**config.mk**
```make
export PLATFORM = ihp-sg13g2
export DESIGN_NAME = muldiv_unit_flat
export DESIGN_NICKNAME = d
export VERILOG_FILES = /design/src/rtl/muldiv_unit_if.sv /design/src/rtl/muldiv_unit.sv /design/src/flat_wrapper.sv
export SDC_FILE = /design/constraint.sdc
export NUM_CORES = 1
export LEC_CHECK = 0
export BUFFER_PORTS_ARGS = -buffer_cell sg13g2_buf_4
export CORE_AREA = 20 20 396 324
export DETAILED_ROUTE_END_ITERATION = 7
export DIE_AREA = 0 0 416 344
export PLACE_DENSITY_LB_ADDON = 0.08
export SYNTH_ARGS = -nofsm -noshare
export SYNTH_HDL_FRONTEND = slang
export SYNTH_SLANG_ARGS = --single-unit
```
**constraint.sdc**
```tcl
create_clock -name clk -period 3.11 [get_ports clk]
set_clock_uncertainty 0.1 [all_clocks]
set_input_delay 0.622 -clock clk [delete_from_list [all_inputs] [get_ports clk]]
set_output_delay 0.622 -clock clk [all_outputs]
set_load 0.01 [all_outputs]
```
**src/rtl/muldiv_unit_if.sv**
```systemverilog
// Request/result bundle of the iterative multiply/divide unit.
// The master issues start/op/operands; the slave returns status and results.
interface muldiv_unit_if #(
    parameter int WIDTH = 32
);
    logic             start;
    logic [1:0]       op;
    logic [WIDTH-1:0] src_a;
    logic [WIDTH-1:0] src_b;
    logic             busy;
    logic             done;
    logic             div_zero;
    logic [WIDTH-1:0] hi;
    logic [WIDTH-1:0] lo;

    modport master (
        output start, op, src_a, src_b,
        input  busy, done, div_zero, hi, lo
    );

    modport slave (
        input  start, op, src_a, src_b,
        output busy, done, div_zero, hi, lo
    );
endinterface

```
**src/rtl/muldiv_unit.sv**
```systemverilog
// Iterative signed/unsigned multiply (shift-add) and divide (restoring), one bit per cycle.
// Works on operand magnitudes; signs are applied in a dedicated FIXSIGN cycle.
module muldiv_unit #(
    parameter int WIDTH = 32
) (
    input  logic         clk,
    input  logic         reset,
    muldiv_unit_if.slave bus
);
    localparam int CW = $clog2(WIDTH);

    typedef enum logic [1:0] {
        IDLE    = 2'd0,
        CALC    = 2'd1,
        FIXSIGN = 2'd2,
        DONE    = 2'd3
    } state_t;

    state_t           state_q, state_d;
    logic [CW-1:0]    cnt_q, cnt_d;
    logic [WIDTH-1:0] acc_hi_q, acc_hi_d;
    logic [WIDTH-1:0] acc_lo_q, acc_lo_d;
    logic [WIDTH-1:0] opnd_q, opnd_d;
    logic             is_div_q, is_div_d;
    logic             is_signed_q, is_signed_d;
    logic             neg_a_q, neg_a_d;
    logic             neg_b_q, neg_b_d;
    logic             busy_q, busy_d;
    logic             done_q, done_d;
    logic             div_zero_q, div_zero_d;
    logic [WIDTH-1:0] hi_q, hi_d;
    logic [WIDTH-1:0] lo_q, lo_d;

    logic             in_neg_a;
    logic             in_neg_b;
    logic [WIDTH-1:0] mag_a;
    logic [WIDTH-1:0] mag_b;
    logic [WIDTH:0]   mul_sum;
    logic [WIDTH:0]   div_shift;
    logic             div_ge;
    logic [WIDTH-1:0] div_sub;
    logic [2*WIDTH-1:0] prod_neg;
    logic [WIDTH-1:0] quo_neg;
    logic [WIDTH-1:0] rem_neg;

    // Datapath arithmetic: operand magnitudes, one iteration step, sign negations.
    always_comb begin
        in_neg_a  = ~bus.op[0] & bus.src_a[WIDTH-1];
        in_neg_b  = ~bus.op[0] & bus.src_b[WIDTH-1];
        mag_a     = in_neg_a ? (~bus.src_a + {{(WIDTH-1){1'b0}}, 1'b1}) : bus.src_a;
        mag_b     = in_neg_b ? (~bus.src_b + {{(WIDTH-1){1'b0}}, 1'b1}) : bus.src_b;
        mul_sum   = {1'b0, acc_hi_q} + (acc_lo_q[0] ? {1'b0, opnd_q} : {(WIDTH+1){1'b0}});
        div_shift = {acc_hi_q, acc_lo_q[WIDTH-1]};
        div_ge    = (div_shift >= {1'b0, opnd_q});
        // The partial remainder is always below the divisor, so the difference fits WIDTH bits.
        div_sub   = div_shift[WIDTH-1:0] - opnd_q;
        prod_neg  = ~{acc_hi_q, acc_lo_q} + {{(2*WIDTH-1){1'b0}}, 1'b1};
        quo_neg   = ~acc_lo_q + {{(WIDTH-1){1'b0}}, 1'b1};
        rem_neg   = ~acc_hi_q + {{(WIDTH-1){1'b0}}, 1'b1};
    end

    // Next-state and next-register values for the control FSM and accumulators.
    always_comb begin
        state_d     = state_q;
        cnt_d       = cnt_q;
        acc_hi_d    = acc_hi_q;
        acc_lo_d    = acc_lo_q;
        opnd_d      = opnd_q;
        is_div_d    = is_div_q;
        is_signed_d = is_signed_q;
        neg_a_d     = neg_a_q;
        neg_b_d     = neg_b_q;
        div_zero_d  = div_zero_q;
        hi_d        = hi_q;
        lo_d        = lo_q;

        case (state_q)
            IDLE: begin
                if (bus.start) begin
                    is_div_d    = bus.op[1];
                    is_signed_d = ~bus.op[0];
                    neg_a_d     = in_neg_a;
                    neg_b_d     = in_neg_b;
                    if (bus.op[1] && (bus.src_b == {WIDTH{1'b0}})) begin
                        state_d    = DONE;
                        div_zero_d = 1'b1;
                    end else begin
                        state_d  = CALC;
                        cnt_d    = CW'(WIDTH - 1);
                        acc_hi_d = {WIDTH{1'b0}};
                        if (bus.op[1]) begin
                            acc_lo_d = mag_a;
                            opnd_d   = mag_b;
                        end else begin
                            acc_lo_d = mag_b;
                            opnd_d   = mag_a;
                        end
                    end
                end else begin
                    state_d = IDLE;
                end
            end
            CALC: begin
                if (is_div_q) begin
                    acc_hi_d = div_ge ? div_sub : div_shift[WIDTH-1:0];
                    acc_lo_d = {acc_lo_q[WIDTH-2:0], div_ge};
                end else begin
                    {acc_hi_d, acc_lo_d} = {mul_sum, acc_lo_q[WIDTH-1:1]};
                end
                if (cnt_q == {CW{1'b0}}) begin
                    state_d = FIXSIGN;
                end else begin
                    cnt_d = cnt_q - CW'(1);
                end
            end
            FIXSIGN: begin
                state_d    = DONE;
                div_zero_d = 1'b0;
                if (is_signed_q && is_div_q) begin
                    lo_d = (neg_a_q ^ neg_b_q) ? quo_neg : acc_lo_q;
                    hi_d = neg_a_q ? rem_neg : acc_hi_q;
                end else if (is_signed_q) begin
                    {hi_d, lo_d} = (neg_a_q ^ neg_b_q) ? prod_neg : {acc_hi_q, acc_lo_q};
                end else begin
                    hi_d = acc_hi_q;
                    lo_d = acc_lo_q;
                end
            end
            DONE: begin
                state_d = IDLE;
            end
            default: begin
                state_d = IDLE;
            end
        endcase

        busy_d = (state_d != IDLE);
        done_d = (state_d == DONE);
    end

    // State and datapath registers with synchronous active-low reset.
    always_ff @(posedge clk) begin
        if (!reset) begin
            state_q     <= IDLE;
            cnt_q       <= {CW{1'b0}};
            acc_hi_q    <= {WIDTH{1'b0}};
            acc_lo_q    <= {WIDTH{1'b0}};
            opnd_q      <= {WIDTH{1'b0}};
            is_div_q    <= 1'b0;
            is_signed_q <= 1'b0;
            neg_a_q     <= 1'b0;
            neg_b_q     <= 1'b0;
            busy_q      <= 1'b0;
            done_q      <= 1'b0;
            div_zero_q  <= 1'b0;
            hi_q        <= {WIDTH{1'b0}};
            lo_q        <= {WIDTH{1'b0}};
        end else begin
            state_q     <= state_d;
            cnt_q       <= cnt_d;
            acc_hi_q    <= acc_hi_d;
            acc_lo_q    <= acc_lo_d;
            opnd_q      <= opnd_d;
            is_div_q    <= is_div_d;
            is_signed_q <= is_signed_d;
            neg_a_q     <= neg_a_d;
            neg_b_q     <= neg_b_d;
            busy_q      <= busy_d;
            done_q      <= done_d;
            div_zero_q  <= div_zero_d;
            hi_q        <= hi_d;
            lo_q        <= lo_d;
        end
    end

    assign bus.busy     = busy_q;
    assign bus.done     = done_q;
    assign bus.div_zero = div_zero_q;
    assign bus.hi       = hi_q;
    assign bus.lo       = lo_q;
endmodule

```
**src/flat_wrapper.sv**
```systemverilog
// flat-port wrapper written by rule: the top's interface ports become plain ports
module muldiv_unit_flat 
#(
    parameter int WIDTH = 32
)
  (clk, reset, bus_start, bus_op, bus_src_a, bus_src_b, bus_busy, bus_done, bus_div_zero, bus_hi, bus_lo);
  muldiv_unit_if #(.WIDTH(WIDTH)) bus_i ();
  input  logic clk;
  input  logic reset;
  input wire logic [$bits(bus_i.start)-1:0] bus_start;
  input wire logic [$bits(bus_i.op)-1:0] bus_op;
  input wire logic [$bits(bus_i.src_a)-1:0] bus_src_a;
  input wire logic [$bits(bus_i.src_b)-1:0] bus_src_b;
  output wire logic [$bits(bus_i.busy)-1:0] bus_busy;
  output wire logic [$bits(bus_i.done)-1:0] bus_done;
  output wire logic [$bits(bus_i.div_zero)-1:0] bus_div_zero;
  output wire logic [$bits(bus_i.hi)-1:0] bus_hi;
  output wire logic [$bits(bus_i.lo)-1:0] bus_lo;
  assign bus_i.start = bus_start;
  assign bus_i.op = bus_op;
  assign bus_i.src_a = bus_src_a;
  assign bus_i.src_b = bus_src_b;
  assign bus_busy = bus_i.busy;
  assign bus_done = bus_i.done;
  assign bus_div_zero = bus_i.div_zero;
  assign bus_hi = bus_i.hi;
  assign bus_lo = bus_i.lo;
  muldiv_unit #(.WIDTH(WIDTH)) u_core (.clk(clk), .reset(reset), .bus(bus_i));
endmodule
```
; Word level (Yosys, flattened, before mapping)
; Index checks and enable logic that the tools add are counted.
; W data, S select, Z words.
[totals]
ff_bits = 174
in_bits = 69
output_inout_bits = 67
wordCells = 86
[op_classes]
addsub = 8
magnitude_cmp = 1
eq_ne = 8
muxes = 32
bitwise_logic = 10
n_reduce_logical = 13
[op_table]
columns = op, count
row1 = $mux W32, 18
row2 = $add A32 B1 Y32 const B, 4
row3 = $not A32 Y32, 4
row4 = $pmux W32 S2, 2
row5 = $add A64 B1 Y64 const B, 1
row6 = $mux W64, 1
row7 = $not A64 Y64, 1
row8 = $add A32 B33 Y33, 1
row9 = $ge A33 B32 Y1, 1
row10 = $logic_not A32 Y1, 1
row11 = $sub A32 B32 Y32, 1
row12 = $mux W5, 3
row13 = $pmux W5 S2, 1
row14 = $reduce_and A3 Y1, 3
row15 = $pmux W2 S4, 1
row16 = $eq A2 B2 Y1 const B, 3
row17 = $mux W2, 3
row18 = $ne A2 B2 Y1 const B, 3
row19 = $reduce_bool A2 Y1, 3
row20 = $logic_not A5 Y1, 1
row21 = $sub A5 B1 Y5 const B, 1
row22 = $reduce_and A4 Y1, 1
row23 = $and A1 B1 Y1, 2
row24 = $eq A2 B1 Y1 const B, 1
row25 = other kinds (8), 11

; Depth between registers and ports, before layout
; Gate-level depths: netlist of the first run.
[depth]
depth_word = 7
depth_mapped = 20
depth_no_buf = 13

; Least setup slack after synthesis of the first run
; OpenSTA, ideal clock, no wires.
[synth_timing]
kind = in2reg
startpoint = in bus_src_b[0]
endpoint = reg u_core.opnd_q[4]
setup_ns = 0.126
t_arrival_ns = 2.550
t_required_ns = 2.884
slack_ns = 0.334
path_stages = 17
n_path_buf = 7
cell_sequence = buf_1 -> or4_1 -> buf_1 -> nor4_2 -> nand4_1 -> buf_2 -> nor4_2 -> nand3_1 -> nor2_1 -> and2_1 -> buf_1 -> nand2b_1 -> buf_2 -> buf_2 -> buf_1 -> nand2_1 -> a21oi_1
[synth_via]
elab_chain_len = 4
word_cells_on_any_way = 8
cone_classes = 1 x add/sub / 2 x mux / 2 x bitwise / 3 x reduce/logical
[synth_rtl]
columns = element, line
row1 = start: declaration, flat_wrapper.sv:13  ; input wire logic [$bits(bus_i.src_b)-1:0] bus_src_b;
row2 = $not A32 Y32 / $logic_not A32 Y1 (equally long branches), "muldiv_unit.sv:51, muldiv_unit.sv:84"
row3 = $add A32 B1 Y32 / $logic_and A1 B1 Y1 (equally long branches), "muldiv_unit.sv:51, muldiv_unit.sv:84"
row4 = $mux W32 / $not A1 Y1 (equally long branches), -
row5 = $mux W32 / $reduce_and A3 Y1 (equally long branches), -
row6 = end signal: assignment, muldiv_unit.sv:148  ; opnd_q <= {WIDTH{1'b0}};
row7 = end signal: assignment, muldiv_unit.sv:163  ; opnd_q <= opnd_d;
row8 = end: declaration, muldiv_unit.sv:23  ; logic [WIDTH-1:0] opnd_q, opnd_d;
; Parallel ways exist; a longest one is shown, timed or not.
; A chain may end at the register's enable or synchronous reset.

; Worst setup path in the final report of the first run
[layout_timing]
startpoint = reg u_core.acc_lo_q[0]
endpoint = reg u_core.acc_hi_q[27]
[layout_via]
elab_chain_len = 4
[layout_rtl]
columns = element, line
row1 = start: declaration, muldiv_unit.sv:22  ; logic [WIDTH-1:0] acc_lo_q, acc_lo_d;
row2 = start signal: assignment, muldiv_unit.sv:147  ; acc_lo_q <= {WIDTH{1'b0}};
row3 = start signal: assignment, muldiv_unit.sv:162  ; acc_lo_q <= acc_lo_d;
row4 = $mux W32, muldiv_unit.sv:52  ; mul_sum = {1'b0, acc_hi_q} + (acc_lo_q[0] ? {1'b0, opnd_q} : {(WIDTH+1){1'b0}});
row5 = $add A32 B33 Y33, muldiv_unit.sv:52
row6 = $mux W32, muldiv_unit.sv:104  ; if (is_div_q) begin
row7 = $pmux W32 S2, muldiv_unit.sv:77  ; case (state_q)
row8 = end signal: assignment, muldiv_unit.sv:146  ; acc_hi_q <= {WIDTH{1'b0}};
row9 = end signal: assignment, muldiv_unit.sv:161  ; acc_hi_q <= acc_hi_d;
row10 = end: declaration, muldiv_unit.sv:21  ; logic [WIDTH-1:0] acc_hi_q, acc_hi_d;
; Every way passes these cells.

==> results of run 1 <==
==> cells by family (layout without fill, tap and decap cells) <==
family	Yosys count	in the layout	synth area share
AO/OA/AOI/OAI	574	574	0.1939
XOR/XNOR	216	216	0.1072
buffers and inverters	362	596	0.09185
flip-flops	174	174	0.2916
multiplexers	56	56	0.03475
other	1	174	0.0002482
AND/OR/NAND/NOR	956	956	0.2804
==> state kept, by name, indices dropped and copies added, names as in the netlist, 2 cells and up <==
signal,cells
u_core.acc_hi_q,32
u_core.acc_lo_q,32
u_core.bus.hi,32
u_core.bus.lo,32
u_core.cnt_q,5
u_core.opnd_q,32
u_core.state_q,2
==> through the flow <==
step / worst slack (ns) / instance area [sq um] / std cells / util / setup TNS [ns]
final: 0.1839 / 35300 / 2746 / 0.3145 / 0
after global routing: 0.004705 / 35300 / 2746 / 0.3145 / 0
after CTS: 0.04542 / 35210 / 2741 / 0.3137 / 0
after detailed placement: -0.02144 / 32900 / 2678 / 0.2932 / -0.02144
after global placement: -0.01125 / 32900 / 2678 / 0.2932 / -0.03577
after floorplan: 0.3340 / 30490 / 2512 / - / 0
==> cells in the final DEF (no fill, tap or decap) <==
cell type / Yosys / final
or4_1: 14 / 14
nand2_1: 230 / 230
a221oi_1: 49 / 49
or3_1: 19 / 19
a21oi_1: 200 / 199
a21oi_2: 1 / 2
nor3_1: 100 / 100
xnor2_1: 146 / 146
nor4_1: 23 / 20
and2_1: 39 / 39
nand2b_1: 69 / 69
o21ai_1: 242 / 242
nor2_2: 1 / 2
buf_1: 242 / 265
tiehi: 1 / 174
buf_8: 1 / 18
buf_2: 32 / 33
inv_2: 1 / 1
dfrbpq_1: 174 / 174
nor2_1: 275 / 274
and4_1: 4 / 4
a22oi_1: 58 / 58
nand2_2: 1 / 1
inv_1: 74 / 88
nor2b_1: 47 / 47
buf_4: 11 / 141
buf_16: 1 / 50
a21o_1: 24 / 24
nor4_2: 9 / 12
xor2_1: 70 / 70
nand3b_1: 5 / 5
mux2_1: 56 / 56
and3_1: 10 / 10
or2_1: 29 / 29
nand3_1: 48 / 48
nand4_1: 33 / 33
==> worst max-delay path, delay by kind of cell, from the launching register on <==
family | cells | cell delay, ns
AO/OA/AOI/OAI | 7 | 1.25
flip-flops | 1 | 0.19
AND/OR/NAND/NOR | 6 | 0.83
buffers and inverters | 3 | 0.44
==> layout make-up <==
type,instances,area share
tie,174,0.03578
clock buffer,49,0.06297
multi-input combinational,1802,0.5117
sequential,174,0.2415
timing repair buffer,458,0.1343
inverter,75,0.01162
clock inverter,14,0.002159
==> metal layers <==
| layer | track usage | routed length (um) | vias to the layer above |
|---|---|---|---|
| Metal5 | 0 | 84 | - |
| Metal4 | 0 | 1149 | 7 |
| Metal3 | 0.1470 | 43720 | 201 |
| Metal2 | 0.1806 | 44560 | 7784 |
| Metal1 | - | - | 8677 |
==> report_power, final <==
group / switching, mW / total (mW) / internal (mW)
Combinational: 0.985 / 1.66 / 0.674
Sequential: 0.124 / 3.38 / 3.25
Clock: 0.977 / 3.28 / 2.30
==> path summary, 6_finish.rpt <==
check / start / to / slack, ns / cells after the start
hold reg to reg: u_core.bus.hi[8] / u_core.bus.hi[8] / 0.18 / 2
setup reg to reg: u_core.acc_lo_q[0] / u_core.acc_hi_q[27] / 0.18 / 16
hold / removal: u_core.bus.hi[8] / u_core.bus.hi[8] / 0.18 / 2
setup / recovery: u_core.acc_lo_q[0] / u_core.acc_hi_q[27] / 0.18 / 16
==> timing repair <==
action	4_1_cts	5_1_grt
setup endpoints to repair	1	8
pin swaps	0	5
setup buffers	0	5
resized for setup	3	7
==> flow_summary.yaml, run 1 <==
timing:
  tightest_slew_ns: 0.7868
  period_needed_ns: 2.926
  hold_slack_ns: 0.1840
  finalSetupViolations: 0
  rsz0062_at_grt: "no"
  fanout_violations: 1
  max_slew_margin: 0.6862
  fmax_mhz: 341.8
  hold_viol_final: 0
  post-route-period-util: 0.9409
  maxSlewViolCount: 0
clock_tree:
  clockRootBuffer: "buf_16"
  cts_tree: "done"
  hold_buffers: 0
  clock_latency_ns: 0.32
  cts_made_buffers: 49
  clock-sinks: 174
  cts-htree-levels: 5
  cts_buffer_depth: 3
  cts.clk_slew.worst_paths_ns: 0.03
synthesis:
  syn_area_sq_um: 29240
  synth_top_area_cell: "dfrbpq_1"
  yosysUniqueCellTypes: 36
  netlist_instances: 2339
  ys_seq_area_frac: 0.2916
  ys_top_cells_by_area: "dfrbpq_1 (29%), o21ai_1 (7.5%), xnor2_1 (7.2%), nor2_1 (6.8%), a21oi_1 (6.2%)"
  ys_top_cells_by_count: "nor2_1 (275), buf_1 (242), o21ai_1 (242)"
  synth_most_common_cell: "nor2_1"
  synth_ff_type: "dfrbpq_1"
  yosysWarnings: 1
  synth_area_per_cell_sq_um: 12.50
  ys_seq_elements: 174
  yosysTopAreaCellShare: 0.2916
critical_path:
  crit_path_top_delay_cell: "a221oi_1"
  cp-end-kind: "register"
  cp_max_fo: 8
  critPathMostFrequentCell: "a21oi_1"
  worstPathCellList: "buf_2 > buf_2 > a21oi_1 > nor2_1 > a221oi_1 > nand3b_1 > buf_1 > a21oi_1 > o21ai_1 > nand4_1 > a221oi_1 > o21ai_1 > a21oi_1 > nor3_1 > or4_1 > or4_1"
  start_kind: "register"
  required_ns: 3.20
  path_class: "register to register"
  slowest_delay_ns: 0.30
  cp.arrival_ns: 3.02
final_layout:
  fillers: 7720
  area_delta_synth_final_pct: 20.73
  final-seq-area_sq_um: 8524
  diodes: 0
  layout.nets: 2803
  multi_input_area_sq_um: 18060
  drive_gt1_frac: 0.09468
placement:
  place_congestion: 0.4771
  io_buffers: 135
  place_hpwl_mm: 74.48
hold_path:
  worstHoldPathType: "register to register"
power_and_ir_drop:
  power_mw: 8.316
  ir_drop_mv: 6.167
  power_density_nw_per_um2: 235.6
  p_leak_nw: 4949
detailed_routing:
  ant_nets: 0
  drc: 0
  vias: 16669
  wl_mm: 89.52
  wire_per_inst_um: 32.60
  dr.first_iter.drc_count: 698
  vias_per_cell: 6.070
  dr.pass1.iters: 4
die:
  coreArea_sq_um: 112200
  io_pins: 136
  fp.dieW_um: 416
  rows: 79
  dieHeight_um: 344
  initial_core_util: 0.2605
  num_tap_cells: 0
  die_area_sq_um: 143100
global_route:
  track_usage: 0.08123
  antenna_found_initial: 0
  grt_pass1_vias: 17516
  grt_pass1_wl_mm: 131.3
  grt_max_degree: 17
  grt-ovfl-total: 0
run:
  cap_violations: 0
status:
  status: "finished, violations left"
  violations: "fanout limit"
Power figures use the tool's default switching activity.
==> run 2: changes to the inputs <==
- ABC_AREA: default -> 1
- CORE_AREA: 20 20 396 324 -> 20 20 388 318
- DIE_AREA: 0 0 416 344 -> 0 0 408 338
==> flow_summary.yaml, run 2 <==
die:
  coreArea_sq_um: 108400
  io_pins: 136
  die_area_sq_um: 137900
  num_tap_cells: 0
  dieHeight_um: 338
  fp.dieW_um: 408
  initial_core_util: 0.2580
  rows: 78
synthesis:
  yosysTopAreaCellShare: 0.3049
  syn_area_sq_um: 27960
  ys_seq_area_frac: 0.3049
  synth_area_per_cell_sq_um: 12.84
  synth_most_common_cell: "nand2_1"
  yosysUniqueCellTypes: 40
  synth_ff_type: "dfrbpq_1"
  synth_top_area_cell: "dfrbpq_1"
  ys_top_cells_by_count: "nand2_1 (374), o21ai_1 (254), a21oi_1 (231)"
  yosysWarnings: 1
  ys_top_cells_by_area: "dfrbpq_1 (30%), nand2_1 (9.7%), o21ai_1 (8.2%), a21oi_1 (7.5%), buf_8 (6.9%)"
  netlist_instances: 2177
  ys_seq_elements: 174
clock_tree:
  cts.clk_slew.worst_paths_ns: 0.02
  cts_buffer_depth: 3
  cts_tree: "done"
  cts_made_buffers: 49
  clock-sinks: 174
  clockRootBuffer: "buf_16"
  hold_buffers: 0
  clock_latency_ns: 0.31
  cts-htree-levels: 5
critical_path:
  cp_max_fo: 2
  critical-path-top-delay-family: "buffers and inverters"
  crit_path_top_delay_cell: "o21ai_1"
  slowest_delay_ns: 0.17
  cp-end-kind: "register"
  start_kind: "input port"
  path_class: "input port to register"
  critPathMostFrequentCell: "buf_1"
  cp.arrival_ns: 3.83
  critPathLaunch: "bus_src_b[1]"
  cp.buffers_inverters: 36
  reg2reg_depth: 34
  regToRegStartpoint: "u_core.acc_lo_q[0]"
  r2r_end: "u_core.bus.hi[13]"
  reg2reg_slack_ns: -0.58
  required_ns: 3.18
power_and_ir_drop:
  power_mw: 9.123
  power_frac_clock: 0.354
  power_density_nw_per_um2: 233.5
  swShare: 0.2633
  p_switching_mw: 2.402
  p_comb_frac: 0.267
  seqPwrFrac: 0.379
  p_leak_nw: 4539
  ir_drop_mv: 14.89
  internal_power_mw: 6.716
detailed_routing:
  wl_mm: 90.19
  wire_per_inst_um: 27.60
  wl_metal2_mm: 42.06
  metal4_length_mm: 2.665
  drc: 0
  vias: 17439
  dr.first_iter.drc_count: 742
  dr.pass1.iters: 5
  vias_per_cell: 5.336
  wl_metal3_mm: 45.45
  ant_nets: 0
final_layout:
  area_delta_synth_final_pct: 39.74
  final_cell_mix: "buf_1 (780), nand2_1 (310), o21ai_1 (254), a21oi_1 (202), inv_1 (190)"
  drive_gt1_frac: 0.1707
  diodes: 0
  multi_input_area_sq_um: 15200
  layout_commonest_cell: "buf_1"
  layout.nets: 3325
  fillers: 7336
  final-seq-area_sq_um: 8539
run:
  cap_violations: 0
timing:
  tightest_slew_ns: 0.4491
  period_needed_ns: 3.756
  post-route-period-util: 1.208
  fmax_mhz: 266.2
  finalSetupViolations: 138
  hold_viol_final: 0
  fanout_violations: 1
  layout_setup_ws_ns: -0.6461
  maxSlewViolCount: 0
  setup_tns_ns: -68.28
  max_slew_margin: 0.8209
  rsz0062_at_grt: "yes"
hold_path:
  hold_depth: 2
  min-delay-start: "u_core.bus.hi[0]"
  min_to: "u_core.bus.hi[0]"
  worstHoldPathType: "register to register"
status:
  violations: "fanout limit, setup timing"
  status: "finished, violations left"
global_route:
  grt_pass1_wl_mm: 134.9
  antenna_found_initial: 0
  grt_pass1_vias: 18435
  grt-ovfl-total: 0
  grt_max_degree: 17
  track_usage: 0.08704
placement:
  place_congestion: 0.4686
  place_hpwl_mm: 71.07
  pre_cts_slack_ns: -0.8567
  io_buffers: 135
run 2: cell count changes in the layout (fill, tap and decap cells not counted), moves of 46 or more:
| cell | before | now |
|---|---|---|
| inv_1 | 88 | 190 |
| nand2_2 | 1 | 86 |
| buf_1 | 265 | 780 |
| mux2_1 | 56 | 1 |
| nor2_2 | 2 | 48 |
| nor2_1 | 274 | 158 |
| nor3_1 | 100 | 38 |
| nand2_1 | 230 | 310 |
run 2: kinds of logic after synthesis:
group	count (synthesis)	synth area share
AND/OR/NAND/NOR	841	0.2452
buffers and inverters	417	0.1692
other	1	0.0002596
AO/OA/AOI/OAI	587	0.1986
multiplexers	2	0.001363
flip-flops	174	0.3049
XOR/XNOR	155	0.08047
run 2: per-layer routing:
| metal | track usage | vias to the layer above | part of all wire |
|---|---|---|---|
| Metal1 | - | 9216 | - |
| Metal2 | 0.1889 | 7833 | 0.47 |
| Metal3 | 0.1586 | 388 | 0.50 |
| Metal4 | 0.003418 | 2 | 0.030 |
| Metal5 | 0 | - | 0.00020 |
run 2: worst max path at each step:
stage | cells past startpoint | to | slack, ns
global route | 34 | u_core.bus.hi[13] | -0.90
floorplan | 46 | u_core.acc_hi_q[11] | -0.50
finish | 42 | u_core.opnd_q[4] | -0.65
global placement | 48 | u_core.acc_lo_q[28] | -0.88
CTS | 48 | u_core.acc_lo_q[28] | -0.45
detailed placement | 46 | u_core.acc_hi_q[25] | -0.86
run 2: cell type report:
class / count / share of cell area
Tie cell: 174 / 0.03232
Inverter: 234 / 0.04003
Clock buffer: 49 / 0.05688
Sequential cell: 174 / 0.2185
Multi-Input combinational cell: 1585 / 0.3890
Timing Repair Buffer: 1038 / 0.2613
Clock inverter: 14 / 0.001950
run 2: worst reg2reg max path, delay by kind of cell, from the launching register on:
family | cells | stage delay (ns)
xor+xnor | 1 | 0.16
buf+inv | 7 | 0.50
compound gates | 5 | 0.64
flops | 1 | 0.22
simple gates | 21 | 1.95
run 2: stage by stage:
step           cells  hold slack, ns  utilization  instance area (sq um)
2_1_floorplan   2350          0.1795            -                  29370
3_3_place_gp    2807          0.1870       0.2963                  32120
3_5_place_dp    2807          0.1950       0.2963                  32120
4_1_cts         3309          0.2027       0.3567                  38670
5_1_grt         3268          0.2142       0.3604                  39070
6_report        3268          0.1974       0.3604                  39070
run 2: power by group through the flow:
stage               clock network, mW  logic (mW)  registers (mW)
floorplan                           0        1.35            3.41
finish                           3.23        2.43            3.46
detailed placement                  0        1.93            3.48
CTS                              3.28        2.29            3.46
global placement                    0        1.93            3.48
global route                     3.39        2.70            3.48
run 2: timing repair:
item	in CTS	in global routing
pin swaps	75	84
setup endpoints to repair	137	142
gates resized for setup	148	116
setup buffers	461	79
==> run 3: changes to the inputs <==
- CORE_AREA: 20 20 388 318 -> 22 22 390 320
- DIE_AREA: 0 0 408 338 -> 0 0 412 342
==> flow_summary.yaml, run 3 (synthesis results as in run 2) <==
clock_tree:
  cts_made_buffers: 49
  cts.clk_slew.worst_paths_ns: 0.02
  cts_buffer_depth: 3
  cts-htree-levels: 5
  clock-sinks: 174
  cts_tree: "done"
  clock_latency_ns: 0.32
  clockRootBuffer: "buf_16"
  hold_buffers: 0
final_layout:
  final_cells: 3235
  area_delta_synth_final_pct: 39.54
  multi_input_area_sq_um: 15130
  drive_gt1_frac: 0.1651
  fillers: 7400
  final-seq-area_sq_um: 8531
  layout_commonest_cell: "buf_1"
  diodes: 0
  final_cell_mix: "buf_1 (748), nand2_1 (319), o21ai_1 (254), a21oi_1 (204), inv_1 (191)"
  fin_util: 0.3599
  layout.nets: 3292
power_and_ir_drop:
  p_leak_nw: 4531
  power_mw: 9.045
  ir_drop_mv: 6.090
  power_density_nw_per_um2: 231.8
timing:
  max_slew_margin: 0.6986
  rsz0062_at_grt: "yes"
  post-route-period-util: 1.260
  maxSlewViolCount: 0
  period_needed_ns: 3.918
  hold_viol_final: 0
  hold_slack_ns: 0.1965
  fanout_violations: 1
  layout_setup_ws_ns: -0.8077
  setup_tns_ns: -90.57
  tightest_slew_ns: 0.7557
  finalSetupViolations: 139
  fmax_mhz: 255.3
critical_path:
  reg2reg_depth: 35
  cp_max_fo: 4
  path_class: "register to register"
  reg2reg_slack_ns: -0.81
  critPathMostFrequentCell: "nand2_2"
  regToRegStartpoint: "u_core.acc_lo_q[0]"
  crit_path_top_delay_cell: "dfrbpq_2"
  endpoint: "u_core.bus.hi[29]"
  slowest_delay_ns: 0.21
  start_kind: "register"
  cp-end-kind: "register"
  required_ns: 3.19
  cp.arrival_ns: 4.00
  r2r_end: "u_core.bus.hi[29]"
  critPathLaunch: "u_core.acc_lo_q[0]"
die:
  die_area_sq_um: 140900
  io_pins: 136
  coreArea_sq_um: 108400
  fp.dieW_um: 412
  initial_core_util: 0.2580
  dieHeight_um: 342
  num_tap_cells: 0
  rows: 78
detailed_routing:
  drc: 0
  wl_metal3_mm: 45.29
  dr.first_iter.drc_count: 865
  dr.pass1.iters: 4
  metal4_length_mm: 2.829
  vias: 17339
  wl_metal2_mm: 41.97
  ant_nets: 0
  vias_per_cell: 5.360
  highest_layer: "Metal5"
  wl_mm: 90.11
  wire_per_inst_um: 27.85
run:
  cap_violations: 0
global_route:
  grt_pass1_vias: 18333
  track_usage: 0.08462
  grt_pass1_wl_mm: 134.3
  antenna_found_initial: 0
  grt-ovfl-total: 0
  grt_max_degree: 17
placement:
  place_congestion: 0.4925
  placed_cells: 2814
  place_hpwl_mm: 71.35
  io_buffers: 135
status:
  status: "finished, violations left"
  violations: "fanout limit, setup timing"
hold_path:
  worstHoldPathType: "register to register"
run 3: cell count changes in the layout (fill, tap and decap cells not counted), moves of 8 or more:
cell     change
nand2_1      +9
nand2_2      -9
buf_1       -32
buf_8        -9
buf_2        -8
buf_16      +10
run 3: timing repair:
| action | 4_1_cts | 5_1_grt |
|---|---|---|
| gates resized for setup | 123 | 108 |
| setup buffers | 432 | 57 |
| pin swaps | 37 | 89 |
| endpoints found under the setup margin | 137 | 144 |
run 3: worst min path at each step:
stage	from	end	slack (ns)	cells after the start
after floorplan	u_core.neg_b_q	u_core.neg_b_q	0.18	2
after global placement	u_core.bus.div_zero	u_core.bus.div_zero	0.19	2
after detailed placement	u_core.bus.lo[1]	u_core.bus.lo[1]	0.19	2
after CTS	u_core.bus.lo[1]	u_core.bus.lo[1]	0.20	2
after global routing	u_core.bus.div_zero	u_core.bus.div_zero	0.22	2
final	u_core.bus.lo[0]	u_core.bus.lo[0]	0.20	2
run 3: where the power goes:
group / switching [mW] / internal (mW)
registers: 0.140 / 3.31
clock network: 0.937 / 2.30
logic: 1.29 / 1.07
run 3: layout make-up:
class                      instances  area share
inverter                         234     0.04004
clock inverter                    14    0.001953
clock buffer                      49     0.05696
tie                              174     0.03236
multi-input combinational       1585      0.3878
sequential                       174      0.2186
timing repair buffer            1005      0.2623
run 3: per-layer routing:
metal | up-vias | GRT usage
Metal5 | - | 0
Metal4 | 4 | 0.003203
Metal3 | 377 | 0.1537
Metal2 | 7806 | 0.1843
Metal1 | 9152 | -
run 3: per-stage QoR:
stage                     setup WS (ns)  instance area [sq um]
after floorplan                 -0.4954                  29370
after global placement          -0.8611                  32290
after detailed placement        -0.8483                  32290
after CTS                       -0.5186                  38680
after global routing             -1.121                  39020
final                           -0.8077                  39020
run 3: critical path, delay by kind of cell (launching register included):
| kind | cells | cell delay [ns] |
|---|---|---|
| xor+xnor | 1 | 0.15 |
| compound gates | 5 | 0.57 |
| flops | 1 | 0.21 |
| buf+inv | 7 | 0.59 |
| simple gates | 22 | 2.16 |
